File: config.mk
export PLATFORM = ihp-sg13g2
export DESIGN_NAME = saph_fpu_client_flat
export DESIGN_NICKNAME = d
export VERILOG_FILES = /design/src/rtl/saph_fpu_client_pkg.sv /design/src/rtl/saph_fpu_client_if.sv /design/src/rtl/saph_fpu_client_rob.sv /design/src/rtl/saph_fpu_client.sv /design/src/flat_wrapper.sv
export SDC_FILE = /design/constraint.sdc
export NUM_CORES = 1
export LEC_CHECK = 0
export ABC_AREA = 1
export ABC_CLOCK_PERIOD_IN_PS = 960
export BUFFER_PORTS_ARGS = -buffer_cell sg13g2_buf_2
export CORE_MARGIN = 20
export CORE_UTILIZATION = 49
export CTS_BUF_LIST = sg13g2_buf_8 sg13g2_buf_16
export DETAILED_ROUTE_END_ITERATION = 8
export GPL_ROUTABILITY_DRIVEN = 1
export PLACE_DENSITY_LB_ADDON = 0.08
export SYNTH_ARGS = -nofsm -noshare
export SYNTH_HDL_FRONTEND = slang
export SYNTH_SLANG_ARGS = --single-unit
File: constraint.sdc
create_clock -name clk -period 0.96 [get_ports clk]
set_input_delay 0.144 -clock clk [delete_from_list [all_inputs] [get_ports clk]]
set_output_delay 0.144 -clock clk [all_outputs]
set_load 0.005 [all_outputs]
File: src/rtl/saph_fpu_client_pkg.sv
// Shared types for the shader-lane FPU client: op encoding, completion-slot
// states and the slot record layout.
package saph_fpu_pkg;

    typedef enum logic [1:0] {
        ADD = 2'd0,
        MUL = 2'd1,
        DIV = 2'd2,
        RSV = 2'd3
    } fpu_op_t;

    typedef enum logic [1:0] {
        FREE = 2'd0,
        WAIT = 2'd1,
        DONE = 2'd2
    } slot_state_t;

    // Default field widths of one completion slot (binary32 result, 32 registers).
    localparam int SLOT_RD_W   = 5;
    localparam int SLOT_DATA_W = 32;

    typedef struct packed {
        slot_state_t              state;
        logic [SLOT_RD_W-1:0]     rd;
        logic [SLOT_DATA_W-1:0]   data;
    } slot_t;

endpackage

File: src/rtl/saph_fpu_client_if.sv
// Bundle of the lane issue port, the FPU request/response port and the
// register-file write-back port. The client uses the slave view; the lane,
// FPU and register file together form the master view.
interface saph_fpu_client_if #(
    parameter int DATA_W = 32,
    parameter int RD_W   = 5,
    parameter int TAG_W  = 2
);
    logic              in_valid;
    logic              in_ready;
    logic [1:0]        in_op;
    logic [RD_W-1:0]   in_rd;
    logic [DATA_W-1:0] in_a;
    logic [DATA_W-1:0] in_b;

    logic              req_valid;
    logic              req_ready;
    logic [1:0]        req_op;
    logic [DATA_W-1:0] req_a;
    logic [DATA_W-1:0] req_b;
    logic [TAG_W-1:0]  req_tag;

    logic              resp_valid;
    logic [TAG_W-1:0]  resp_tag;
    logic [DATA_W-1:0] resp_data;

    logic              wb_valid;
    logic              wb_ready;
    logic [RD_W-1:0]   wb_rd;
    logic [DATA_W-1:0] wb_data;

    modport slave (
        input  in_valid, in_op, in_rd, in_a, in_b,
        output in_ready,
        output req_valid, req_op, req_a, req_b, req_tag,
        input  req_ready,
        input  resp_valid, resp_tag, resp_data,
        output wb_valid, wb_rd, wb_data,
        input  wb_ready
    );

    modport master (
        output in_valid, in_op, in_rd, in_a, in_b,
        input  in_ready,
        input  req_valid, req_op, req_a, req_b, req_tag,
        output req_ready,
        output resp_valid, resp_tag, resp_data,
        input  wb_valid, wb_rd, wb_data,
        output wb_ready
    );

endinterface

File: src/rtl/saph_fpu_client_rob.sv
// Completion buffer: slots allocated in program order at tail, filled by
// out-of-order FPU responses, retired in order from head.
module saph_fpu_client_rob
    import saph_fpu_pkg::*;
#(
    parameter int DEPTH  = 4,
    parameter int TAG_W  = $clog2(DEPTH),
    parameter int DATA_W = 32,
    parameter int RD_W   = 5
) (
    input  logic              clk,
    input  logic              rst,
    input  logic              alloc,
    input  logic [RD_W-1:0]   alloc_rd,
    input  logic              resp_valid,
    input  logic [TAG_W-1:0]  resp_tag,
    input  logic [DATA_W-1:0] resp_data,
    input  logic              wb_ready,
    output logic [TAG_W-1:0]  tail,
    output logic [TAG_W:0]    count,
    output logic              wb_valid,
    output logic [RD_W-1:0]   wb_rd,
    output logic [DATA_W-1:0] wb_data,
    output logic              stray,
    output logic              busy
);

    slot_state_t       state_q [DEPTH];
    logic [RD_W-1:0]   rd_q    [DEPTH];
    logic [DATA_W-1:0] data_q  [DEPTH];
    logic [TAG_W-1:0]  head;
    logic              resp_hit;
    logic              retire;

    // A response only lands on a slot that is waiting for it; anything else is stray.
    assign resp_hit = resp_valid && (state_q[resp_tag] == WAIT);
    assign stray    = resp_valid && !resp_hit;

    // Head slot drives write-back from registers only.
    assign wb_valid = (state_q[head] == DONE);
    assign wb_rd    = rd_q[head];
    assign wb_data  = data_q[head];
    assign retire   = wb_valid && wb_ready;
    assign busy     = (count != '0);

    // Slot state machine per entry plus the in-order pointers and occupancy.
    always_ff @(posedge clk or negedge rst) begin
        if (!rst) begin
            for (int i = 0; i < DEPTH; i++) state_q[i] <= FREE;
            head  <= '0;
            tail  <= '0;
            count <= '0;
        end else begin
            for (int i = 0; i < DEPTH; i++) begin
                if (alloc && (tail == TAG_W'(i)))
                    state_q[i] <= WAIT;
                else if (resp_hit && (resp_tag == TAG_W'(i)))
                    state_q[i] <= DONE;
                else if (retire && (head == TAG_W'(i)))
                    state_q[i] <= FREE;
            end
            if (alloc)  tail <= tail + TAG_W'(1);
            if (retire) head <= head + TAG_W'(1);
            if (alloc && !retire)
                count <= count + (TAG_W+1)'(1);
            else if (!alloc && retire)
                count <= count - (TAG_W+1)'(1);
        end
    end

    // Slot payload: destination captured on allocation, result on response.
    always_ff @(posedge clk) begin
        for (int i = 0; i < DEPTH; i++) begin
            if (alloc && (tail == TAG_W'(i)))
                rd_q[i] <= alloc_rd;
            if (resp_hit && (resp_tag == TAG_W'(i)))
                data_q[i] <= resp_data;
        end
    end

endmodule

File: src/rtl/saph_fpu_client.sv
// Per-lane FPU requester: accepts ops from issue, tags them with a
// completion slot, drives the FPU request register and retires results
// to the register file in program order.
module saph_fpu_client
    import saph_fpu_pkg::*;
#(
    parameter int DEPTH  = 4,
    parameter int TAG_W  = $clog2(DEPTH),
    parameter int DATA_W = 32,
    parameter int RD_W   = 5
) (
    input  logic                clk,
    input  logic                rst,
    saph_fpu_client_if.slave    bus,
    output logic                busy,
    output logic                err
);

    localparam logic [TAG_W:0] CAP = (TAG_W+1)'(DEPTH);

    logic [TAG_W:0]   count;
    logic [TAG_W-1:0] tail;
    logic             accept;
    logic             rsv_seen;
    logic             stray;
    logic             rob_busy;

    // Reserved ops are never accepted; full is decided by occupancy only,
    // so a retire in the same cycle does not open a slot early.
    assign rsv_seen     = bus.in_valid && (fpu_op_t'(bus.in_op) == RSV);
    assign bus.in_ready = (count < CAP) && (!bus.req_valid || bus.req_ready)
                          && (fpu_op_t'(bus.in_op) != RSV);
    assign accept       = bus.in_valid && bus.in_ready;
    assign busy         = rob_busy || bus.req_valid;

    // Request valid: set on accept, held under backpressure, cleared on handshake.
    always_ff @(posedge clk or negedge rst) begin
        if (!rst)
            bus.req_valid <= 1'b0;
        else if (accept)
            bus.req_valid <= 1'b1;
        else if (bus.req_ready)
            bus.req_valid <= 1'b0;
    end

    // Request payload loads only on accept, so it stays stable while stalled.
    always_ff @(posedge clk) begin
        if (accept) begin
            bus.req_op  <= bus.in_op;
            bus.req_a   <= bus.in_a;
            bus.req_b   <= bus.in_b;
            bus.req_tag <= tail;
        end
    end

    // Sticky protocol error: reserved op presented or response to a non-waiting slot.
    always_ff @(posedge clk or negedge rst) begin
        if (!rst)
            err <= 1'b0;
        else if (rsv_seen || stray)
            err <= 1'b1;
    end

    saph_fpu_client_rob #(
        .DEPTH  (DEPTH),
        .TAG_W  (TAG_W),
        .DATA_W (DATA_W),
        .RD_W   (RD_W)
    ) u_rob (
        .clk        (clk),
        .rst        (rst),
        .alloc      (accept),
        .alloc_rd   (bus.in_rd),
        .resp_valid (bus.resp_valid),
        .resp_tag   (bus.resp_tag),
        .resp_data  (bus.resp_data),
        .wb_ready   (bus.wb_ready),
        .tail       (tail),
        .count      (count),
        .wb_valid   (bus.wb_valid),
        .wb_rd      (bus.wb_rd),
        .wb_data    (bus.wb_data),
        .stray      (stray),
        .busy       (rob_busy)
    );

endmodule

File: src/flat_wrapper.sv
// flat-port wrapper written by rule: the top's interface ports become plain ports
module saph_fpu_client_flat import saph_fpu_pkg::*;
#(
    parameter int DEPTH  = 4,
    parameter int TAG_W  = $clog2(DEPTH),
    parameter int DATA_W = 32,
    parameter int RD_W   = 5
)
  (clk, rst, busy, err, bus_in_valid, bus_in_op, bus_in_rd, bus_in_a, bus_in_b, bus_in_ready, bus_req_valid, bus_req_op, bus_req_a, bus_req_b, bus_req_tag, bus_req_ready, bus_resp_valid, bus_resp_tag, bus_resp_data, bus_wb_valid, bus_wb_rd, bus_wb_data, bus_wb_ready);
  saph_fpu_client_if #(.DATA_W(DATA_W), .RD_W(RD_W), .TAG_W(TAG_W)) bus_i ();
  input  logic clk;
  input  logic rst;
  output logic busy;
  output logic err;
  input wire logic [$bits(bus_i.in_valid)-1:0] bus_in_valid;
  input wire logic [$bits(bus_i.in_op)-1:0] bus_in_op;
  input wire logic [$bits(bus_i.in_rd)-1:0] bus_in_rd;
  input wire logic [$bits(bus_i.in_a)-1:0] bus_in_a;
  input wire logic [$bits(bus_i.in_b)-1:0] bus_in_b;
  output wire logic [$bits(bus_i.in_ready)-1:0] bus_in_ready;
  output wire logic [$bits(bus_i.req_valid)-1:0] bus_req_valid;
  output wire logic [$bits(bus_i.req_op)-1:0] bus_req_op;
  output wire logic [$bits(bus_i.req_a)-1:0] bus_req_a;
  output wire logic [$bits(bus_i.req_b)-1:0] bus_req_b;
  output wire logic [$bits(bus_i.req_tag)-1:0] bus_req_tag;
  input wire logic [$bits(bus_i.req_ready)-1:0] bus_req_ready;
  input wire logic [$bits(bus_i.resp_valid)-1:0] bus_resp_valid;
  input wire logic [$bits(bus_i.resp_tag)-1:0] bus_resp_tag;
  input wire logic [$bits(bus_i.resp_data)-1:0] bus_resp_data;
  output wire logic [$bits(bus_i.wb_valid)-1:0] bus_wb_valid;
  output wire logic [$bits(bus_i.wb_rd)-1:0] bus_wb_rd;
  output wire logic [$bits(bus_i.wb_data)-1:0] bus_wb_data;
  input wire logic [$bits(bus_i.wb_ready)-1:0] bus_wb_ready;
  assign bus_i.in_valid = bus_in_valid;
  assign bus_i.in_op = bus_in_op;
  assign bus_i.in_rd = bus_in_rd;
  assign bus_i.in_a = bus_in_a;
  assign bus_i.in_b = bus_in_b;
  assign bus_in_ready = bus_i.in_ready;
  assign bus_req_valid = bus_i.req_valid;
  assign bus_req_op = bus_i.req_op;
  assign bus_req_a = bus_i.req_a;
  assign bus_req_b = bus_i.req_b;
  assign bus_req_tag = bus_i.req_tag;
  assign bus_i.req_ready = bus_req_ready;
  assign bus_i.resp_valid = bus_resp_valid;
  assign bus_i.resp_tag = bus_resp_tag;
  assign bus_i.resp_data = bus_resp_data;
  assign bus_wb_valid = bus_i.wb_valid;
  assign bus_wb_rd = bus_i.wb_rd;
  assign bus_wb_data = bus_i.wb_data;
  assign bus_i.wb_ready = bus_wb_ready;
  saph_fpu_client #(.DEPTH(DEPTH), .TAG_W(TAG_W), .DATA_W(DATA_W), .RD_W(RD_W)) u_core (.clk(clk), .rst(rst), .bus(bus_i), .busy(busy), .err(err));
endmodule
==> flow_summary.yaml, run 1 <==
setup_path:
  cp.arrival_ns: 1.22
  crit_path_max_fanout: 8
  cp_num_buf_inv: 6
  rr_startpoint: "u_core.u_rob.head[0]$_DFFE_PN0P_"
  crit_top_cell: "buf_2"
  crit_type: "flop to primary output"
  reg2reg_to: "u_core.u_rob.count[2]$_DFFE_PN0P_"
  cp_top_family: "buffers and inverters"
  cp-start-kind: "flop"
  r2r_slack_ns: -0.38
  cp_slowest_cell: "dfrbpq_2"
  crit_required_ns: 0.82
  r2r_cells: 11
  cp_cell_sequence: "buf_2 > nand2_2 > buf_2 > inv_4 > buf_16 > buf_16 > a22oi_1 > nand2_1 > buf_2"
  max_stage_delay_ns: 0.22
  worstSetupEndpointType: "primary output"
synth:
  syn_avg_cell_area_um2: 19.7
  synthCells: 921
  synth_area_um2: 18100
  ys_warn_count: 1
  ys_types: 26
  synth-seq-cells: 233
  synthFlopType: "dfrbpq_1"
  seq_area_frac_synth: 0.630
routing:
  ant_nets: 0
  drc: 0
  vias_per_cell: 5.27
  num_vias: 8195
  avgRoutedWirePerCell_um: 26.7
  drt_iter0_markers: 406
  wl_mm: 41.4
  dr.pass1.iters: 4
die:
  dieArea_um2: 53900
  n_tap_cell: 0
  fp.dieH_um: 232
  io_pins: 221
  core_area_um2: 36300
  rows: 50
  initial_core_util: 0.499
  die_w_um: 232
sta:
  drv_fanout: 0
  hold_slack_ns: 0.0423
  fin_worst_skew_ns: 0.00364
  rsz0062_at_grt: "true"
  final_hold_viol_count: 0
  worst_pin_slew_ns: 0.176
  finalCritPeriodShare: 1.42
  maxSlewHeadroom: 0.930
  fin_ws_ns: -0.404
  fmax_mhz: 733
  setup_viol_count_final: 268
  drv_slew: 0
  min_period_ns: 1.36
grt:
  grt_max_degree: 9
  grt_pass1_vias: 8667
  overflow: 0
  grt_pass1_wl_mm: 61.2
  antenna_found_initial: 0
  grt_usage: 0.0960
layout:
  num-fill-cells: 1280
  num_antenna_cells: 0
  final_common_cell: "buf_2"
  post-route-cell-area_um2: 29200
  areaGrowthSynthToFinish_pct: 61.1
  drive_gt1_frac: 0.479
  final_cell_mix: "240 x buf_2, 228 x dfrbpq_1, 216 x tiehi"
  layout.nets: 1663
clock_tree:
  hold_buffers: 0
  clk_pin_slew_ns: 0.02
  clkLatencyLatePin_ns: 0.29
  cts.sinks: 233
  root_buffer: "buf_8"
  htreeDepth: 3
  clockBufferDepth: 3
  cts_tree: "done"
  numCtsBuffers: 39
hold_path:
  min_to: "u_core.bus.req_b[30]$_DFFE_PP_"
  hold_path_depth: 2
  hold_path_class: "input port to flop"
  hp-start: "bus_in_b[30]"
run_status:
  outcome: "finished with violations"
  violations: "setup timing"
power:
  powerDensity_nw_per_um2: 1510
  p_leak_uw: 0.786
  irDropWorstVdd_mv: 29.1
placed_design:
  place_hpwl_mm: 29.2
  io_buffers: 220
  gp_congestion: 0.575
  dpl_cell_area_um2: 23700
flow_run:
  maxCapViolCount: 0
-- synth_stat cells, types with 9 or more instances --
master,instances,share of area
o21ai_1,9,0.0045
nor2_1,159,0.064
a22oi_1,76,0.046
inv_1,63,0.019
nand3_1,9,0.0045
buf_2,20,0.010
buf_8,22,0.029
buf_1,16,0.0064
dfrbpq_1,233,0.63
a21oi_1,156,0.078
nand2_1,63,0.025
mux2_1,66,0.066
-- worst reg2reg max path, stage by stage, from the launching register on --
cell and delay, ns:
dfrbpq_2 0.22, buf_1 0.10, buf_8 0.08, buf_1 0.06, nand3_1 0.04, nand2_1 0.07, nor2_2 0.08, nand3_1 0.13
xnor2_1 0.18, nand2_1 0.10, nor2b_1 0.09, a21oi_2 0.07
-- metal layers --
metal	wire length [um]	share of wire	track usage
Metal2	22600	0.54	0.237
Metal4	931	0.022	0.000161
Metal3	18000	0.43	0.155
Metal5	0	0	0
-- sequential cells by signal (all words and copies together), names as in the netlist --
register and cells:
u_core.u_rob.data_q 128, u_core.bus.req_a 32, u_core.bus.req_b 32, u_core.u_rob.rd_q 20
u_core.u_rob.state_q 8, u_core.u_rob.count 3, u_core.bus.req_op 2, u_core.bus.req_tag 2
u_core.u_rob.head 2, u_core.u_rob.tail 2, u_core.bus.req_valid 1, u_core.err 1
-- power breakdown --
| group | internal, uW | switching [uW] |
|---|---|---|
| logic | 8020 | 5830 |
| clock network | 5670 | 2890 |
| registers | 19600 | 2040 |
| total | 33300 | 10800 |
-- cell type report --
type	instances	area (um2)	share of cell area
Tie cell	216	1570	0.0537
Clock inverter	1	5.44	0.000187
Clock buffer	42	1710	0.0586
Inverter	64	390	0.0134
Sequential cell	233	11400	0.391
Multi-Input combinational cell	564	6870	0.235
Timing Repair Buffer	434	7220	0.247
-- through the flow --
| step | util | power (uW) | worst slack, ns | TNS [ns] | instances |
|---|---|---|---|---|---|
| after global routing | 0.804 | 46000 | -0.501 | -86.37 | 1554 |
| after global placement | 0.654 | 31900 | -0.406 | -65.07 | 1460 |
| after detailed placement | 0.654 | 32200 | -0.444 | -70.31 | 1460 |
| final | 0.804 | 44100 | -0.404 | -64.08 | 1554 |
| after floorplan | - | 26600 | -0.0946 | -10.98 | 1136 |
| after CTS | 0.768 | 42900 | -0.411 | -48.28 | 1545 |
-- how the worst max path moves through the flow --
stage	cells past startpoint	from	to
after floorplan	12	u_core.u_rob.head[1]$_DFFE_PN0P_	u_core.u_rob.count[2]$_DFFE_PN0P_
after global placement	11	bus_resp_tag[1]	u_core.u_rob.data_q[0][26]$_DFFE_PP_
after detailed placement	11	bus_resp_tag[1]	u_core.u_rob.data_q[0][26]$_DFFE_PP_
after CTS	9	u_core.u_rob.head[1]$_DFFE_PN0P_	bus_wb_data[13]
after global routing	9	u_core.u_rob.head[0]$_DFFE_PN0P_	bus_wb_data[30]
final	9	u_core.u_rob.head[0]$_DFFE_PN0P_	bus_wb_data[30]
-- kinds of logic (layout without fill, tap and decap cells) --
kind of cell              after synthesis  count (layout)  share of synthesized area
AOI/OAI and AO/OA                     243             243                      0.130
DFF                                   233             233                      0.630
muxes                                  66              66                     0.0661
buffers and inverters                 123             541                     0.0652
and+or+nand+nor                       250             250                      0.104
xor gates and xnor gates                5               5                    0.00401
other                                   1             216                   0.000401
-- what timing repair did --
action                     CTS  global route
gates cloned                 0             0
setup endpoints to repair  269           272
resized for setup          259           157
pin swaps                   32            33
setup buffers               47            21
Note: power is estimated with default switching activity, not from simulation.
==> run 2, diff against run 1 <==
--- a/config.mk
+++ b/config.mk
@@ -15,4 +15,5 @@
 export GPL_ROUTABILITY_DRIVEN = 1
 export PLACE_DENSITY_LB_ADDON = 0.08
+export SLEW_MARGIN = 20
 export SYNTH_ARGS = -nofsm -noshare
 export SYNTH_HDL_FRONTEND = slang
==> constraint.sdc (replaced) <==
create_clock -name clk -period 0.96 [get_ports clk]
set_input_delay 0.24 -clock clk [delete_from_list [all_inputs] [get_ports clk]]
set_output_delay 0.24 -clock clk [all_outputs]
set_load 0.05 [all_outputs]
==> flow_summary.yaml, run 2 (synthesis results as in run 1) <==
setup_path:
  cp_slowest_cell: "dfrbpq_2"
  crit_path_max_fanout: 8
  max_stage_delay_ns: 0.26
  crit_type: "flop to primary output"
  cp-startpoint: "u_core.u_rob.head[0]$_DFFE_PN0P_"
  cp.arrival_ns: 1.21
  cp_num_buf_inv: 4
  rr_startpoint: "u_core.u_rob.head[0]$_DFFE_PN0P_"
  cp_cell_sequence: "nor2_2 > buf_8 > buf_16 > buf_1 > a22oi_1 > nand2_2 > buf_8"
  crit_required_ns: 0.72
  cp_top_family: "buffers and inverters"
  cp-start-kind: "flop"
  crit_top_cell: "buf_8"
  worstSetupEndpointType: "primary output"
sta:
  drv_fanout: 0
  finalCritPeriodShare: 1.51
  rsz0062_at_grt: "true"
  final_hold_viol_count: 0
  hold_slack_ns: 0.137
  setup_viol_count_final: 262
  fin_worst_skew_ns: 0.00690
  worst_pin_slew_ns: 0.165
  min_period_ns: 1.45
  fin_ws_ns: -0.485
  fmax_mhz: 692
  maxSlewHeadroom: 0.934
  drv_slew: 0
placed_design:
  place_hpwl_mm: 28.6
  io_buffers: 220
  dpl_cell_area_um2: 23400
  gp_congestion: 0.585
routing:
  num_vias: 8127
  drc: 0
  drt_iter0_markers: 361
  avgRoutedWirePerCell_um: 27.0
  ant_nets: 0
  dr.pass1.iters: 4
  vias_per_cell: 5.29
  wl_mm: 41.5
grt:
  grt_pass1_vias: 8564
  overflow: 0
  antenna_found_initial: 0
  grt_max_degree: 9
  grt_pass1_wl_mm: 59.0
  grt_usage: 0.0932
clock_tree:
  clk_pin_slew_ns: 0.03
  root_buffer: "buf_8"
  clockBufferDepth: 3
  cts_tree: "done"
  numCtsBuffers: 39
  clkLatencyLatePin_ns: 0.29
  htreeDepth: 3
  cts.sinks: 233
die:
  initial_core_util: 0.499
  rows: 50
  io_pins: 221
  fp.dieH_um: 232
  n_tap_cell: 0
  core_area_um2: 36300
  dieArea_um2: 53900
  die_w_um: 232
power:
  irDropWorstVdd_mv: 32.6
  p_leak_uw: 0.784
  powerDensity_nw_per_um2: 1750
run_status:
  violations: "setup timing"
  outcome: "finished with violations"
hold_path:
  hold_path_class: "input port to flop"
  hp-start: "bus_in_a[10]"
layout:
  final_common_cell: "dfrbpq_1"
  largest_reg_flops: 128
  layout.nets: 1645
  drive_gt1_frac: 0.487
  num-fill-cells: 1236
  final_cell_mix: "229 x dfrbpq_1, 216 x tiehi, 190 x buf_2"
  areaGrowthSynthToFinish_pct: 63.0
  post-route-cell-area_um2: 29500
  reg_top3: "u_core.u_rob.data_q (128), u_core.bus.req_a (32), u_core.bus.req_b (32)"
  num_antenna_cells: 0
  regMostFlops: "u_core.u_rob.data_q"
flow_run:
  maxCapViolCount: 0
## run 2: cell types whose count changed in the layout (fill, tap and decap cells not counted), moves of 2 or more
cell,before,now
buf_2,240,190
nor2_1,10,6
inv_8,0,2
inv_2,5,1
a21oi_2,137,118
buf_4,7,15
buf_1,61,58
nand2_1,48,13
nand2_2,17,52
nor2_2,151,155
a21oi_1,19,38
buf_8,65,92
## run 2: path summary, 6_finish.rpt
check,slack (ns),cells after the start,endpoint
setup / recovery,-0.49,7,bus_wb_data[3]
hold / removal,0.14,2,u_core.bus.req_a[10]$_DFFE_PP_
setup reg to reg,-0.33,12,u_core.u_rob.count[2]$_DFFE_PN0P_
hold reg to reg,0.29,2,u_core.err$_DFFE_PN0P_
max in group asynchronous,0.55,2,u_core.u_rob.state_q[4]$_DFFE_PN0P_
min in group asynchronous,0.19,1,u_core.bus.req_valid$_DFFE_PN0P_
## run 2: area by class of cell
| cell class | instances | area, um2 | area share |
|---|---|---|---|
| clock buffer | 42 | 1710 | 0.0579 |
| clock inverter | 1 | 5.44 | 0.000184 |
| multi-input combinational | 564 | 6910 | 0.234 |
| sequential | 233 | 11400 | 0.387 |
| tie | 216 | 1570 | 0.0531 |
| inverter | 64 | 414 | 0.0140 |
| timing repair buffer | 416 | 7500 | 0.254 |
## run 2: power by group
group,internal [uW],switching (uW)
clock,5670,2920
combinational,10200,11100
sequential,19600,2100
## run 2: through the flow
step	cells	util	total power (uW)	worst slack, ns	TNS [ns]
global placement	1448	0.644	37100	-0.435	-80.51
finish	1536	0.814	51600	-0.485	-55.99
detailed placement	1448	0.644	37300	-0.513	-85.11
floorplan	1136	-	32200	-0.171	-24.11
CTS	1522	0.749	49400	-0.469	-50.48
global route	1536	0.814	53600	-0.574	-73.18
## run 2: routing by layer
metal | vias to the layer above | GRT usage | wire length [um]
Metal5 | - | 0 | 0
Metal4 | 0 | 0 | 589
Metal3 | 76 | 0.158 | 18800
Metal2 | 3709 | 0.221 | 22100
Metal1 | 4342 | - | -
## run 2: what timing repair did
| item | CTS | global route |
|---|---|---|
| hold buffers | 0 | 0 |
| gates resized for setup | 227 | 290 |
| endpoints found under the setup margin | 261 | 270 |
| pin swaps | 32 | 28 |
| setup buffers | 31 | 22 |
| hold endpoints to repair | 0 | 0 |
==> run 3, diff against run 2 <==
==> constraint.sdc (replaced) <==
create_clock -name clk -period 0.96 [get_ports clk]
set_input_delay 0.24 -clock clk [delete_from_list [all_inputs] [get_ports clk]]
set_output_delay 0.24 -clock clk [all_outputs]
set_load 0.005 [all_outputs]
==> flow_summary.yaml, run 3 (synthesis results as in run 1) <==
sta:
  final_hold_viol_count: 0
  finalCritPeriodShare: 1.50
  fmax_mhz: 695
  setup_viol_count_final: 255
  min_period_ns: 1.44
  worst_pin_slew_ns: 0.194
  maxSlewHeadroom: 0.923
  drv_fanout: 0
  fin_worst_skew_ns: 0.00853
  rsz0062_at_grt: "true"
  drv_slew: 0
  fin_ws_ns: -0.479
  hold_slack_ns: 0.137
layout:
  largest_reg_flops: 128
  layout.nets: 1678
  areaGrowthSynthToFinish_pct: 61.9
  post-route-cell-area_um2: 29300
  reg_top3: "u_core.u_rob.data_q (128), u_core.bus.req_a (32), u_core.bus.req_b (32)"
  final_cell_mix: "246 x buf_2, 226 x dfrbpq_1, 216 x tiehi"
  multiInputGateArea_um2: 6820
  postLayoutCoreUtil: 0.808
  drive_gt1_frac: 0.475
  final-seq-area_um2: 11400
  regMostFlops: "u_core.u_rob.data_q"
  num_antenna_cells: 0
  final_common_cell: "buf_2"
  num-fill-cells: 1301
  stdcell_count: 1569
power:
  powerDensity_nw_per_um2: 1520
  p_leak_uw: 0.780
  irDropWorstVdd_mv: 28.2
  p_total_uw: 44600
setup_path:
  cp.arrival_ns: 1.20
  cp-start-kind: "flop"
  crit_path_max_fanout: 8
  rr_startpoint: "u_core.u_rob.state_q[3]$_DFFE_PN0P_"
  cp-startpoint: "u_core.u_rob.head[1]$_DFFE_PN0P_"
  crit_required_ns: 0.72
  crit_type: "flop to primary output"
  worstSetupEndpointType: "primary output"
clock_tree:
  cts.sinks: 233
  clockBufferDepth: 3
  clkLatencyLatePin_ns: 0.29
  clk_pin_slew_ns: 0.02
  htreeDepth: 3
  hold_buffers: 0
  root_buffer: "buf_8"
  numCtsBuffers: 39
  cts_tree: "done"
placed_design:
  dpl_cell_area_um2: 23200
  io_buffers: 220
  gp_congestion: 0.573
  dp_cells: 1462
  place_hpwl_mm: 28.5
routing:
  drt_iter0_markers: 366
  dr.pass1.iters: 4
  drc: 0
  vias_per_cell: 5.22
  avgRoutedWirePerCell_um: 26.5
  num_vias: 8197
  wl_mm: 41.5
  ant_nets: 0
die:
  dieArea_um2: 53900
  rows: 50
  die_w_um: 232
  core_area_um2: 36300
  io_pins: 221
  fp.dieH_um: 232
  initial_core_util: 0.499
  n_tap_cell: 0
hold_path:
  hold_path_class: "input port to flop"
  hp-start: "bus_in_a[10]"
grt:
  overflow: 0
  grt_usage: 0.0953
  grt_pass1_vias: 8734
  antenna_found_initial: 0
  grt_pass1_wl_mm: 60.4
  grt_max_degree: 9
run_status:
  violations: "setup timing"
  outcome: "finished with violations"
flow_run:
  maxCapViolCount: 0
[run 3: final timing paths]
path	end	slack, ns	cells after the start
worst min-delay path	u_core.bus.req_a[10]$_DFFE_PP_	0.14	2
worst max register to register	u_core.u_rob.data_q[0][27]$_DFFE_PP_	-0.37	12
max in group asynchronous	u_core.u_rob.state_q[6]$_DFFE_PN0P_	0.54	2
min in group asynchronous	u_core.u_rob.count[0]$_DFFE_PN0P_	0.18	1
worst max-delay path	bus_wb_data[6]	-0.48	8
worst min register to register	u_core.u_rob.data_q[1][14]$_DFFE_PP_	0.29	2
[run 3: layout make-up]
class,count,area share
Clock buffer,42,0.0583
Sequential cell,233,0.390
Timing Repair Buffer,449,0.252
Tie cell,216,0.0534
Clock inverter,1,0.000186
Multi-Input combinational cell,564,0.232
Inverter,64,0.0139
[run 3: per-stage QoR]
| step | setup TNS (ns) | setup WS, ns |
|---|---|---|
| 2_1_floorplan | -23.30 | -0.171 |
| 3_3_place_gp | -76.99 | -0.440 |
| 3_5_place_dp | -87.93 | -0.638 |
| 4_1_cts | -55.51 | -0.475 |
| 5_1_grt | -80.58 | -0.575 |
| 6_report | -61.04 | -0.479 |
[run 3: metal layers]
metal	vias up	routed length [um]	GRT usage
Metal1	4402	-	-
Metal3	104	16800	0.147
Metal5	-	0	0
Metal4	0	779	0.00145
Metal2	3691	24000	0.244
[run 3: power breakdown]
| group | switching (uW) | total (uW) | internal [uW] |
|---|---|---|---|
| registers | 2110 | 21700 | 19600 |
| logic | 5920 | 14300 | 8390 |
| clock network | 2890 | 8570 | 5670 |
| total | 10900 | 44600 | 33700 |
[run 3: timing repair]
item / 4_1_cts / 5_1_grt
gates resized for setup: 337 / 173
setup endpoints to repair: 252 / 271
setup buffers: 50 / 29
pin swaps: 36 / 32
[run 3: critical path: stages, from the launching register on]
cell and delay [ns]:
dfrbpq_2 0.23, nand2_2 0.06, buf_2 0.08, inv_4 0.04
buf_16 0.08, buf_16 0.07, a22oi_1 0.14, nand2_1 0.10
buf_2 0.10
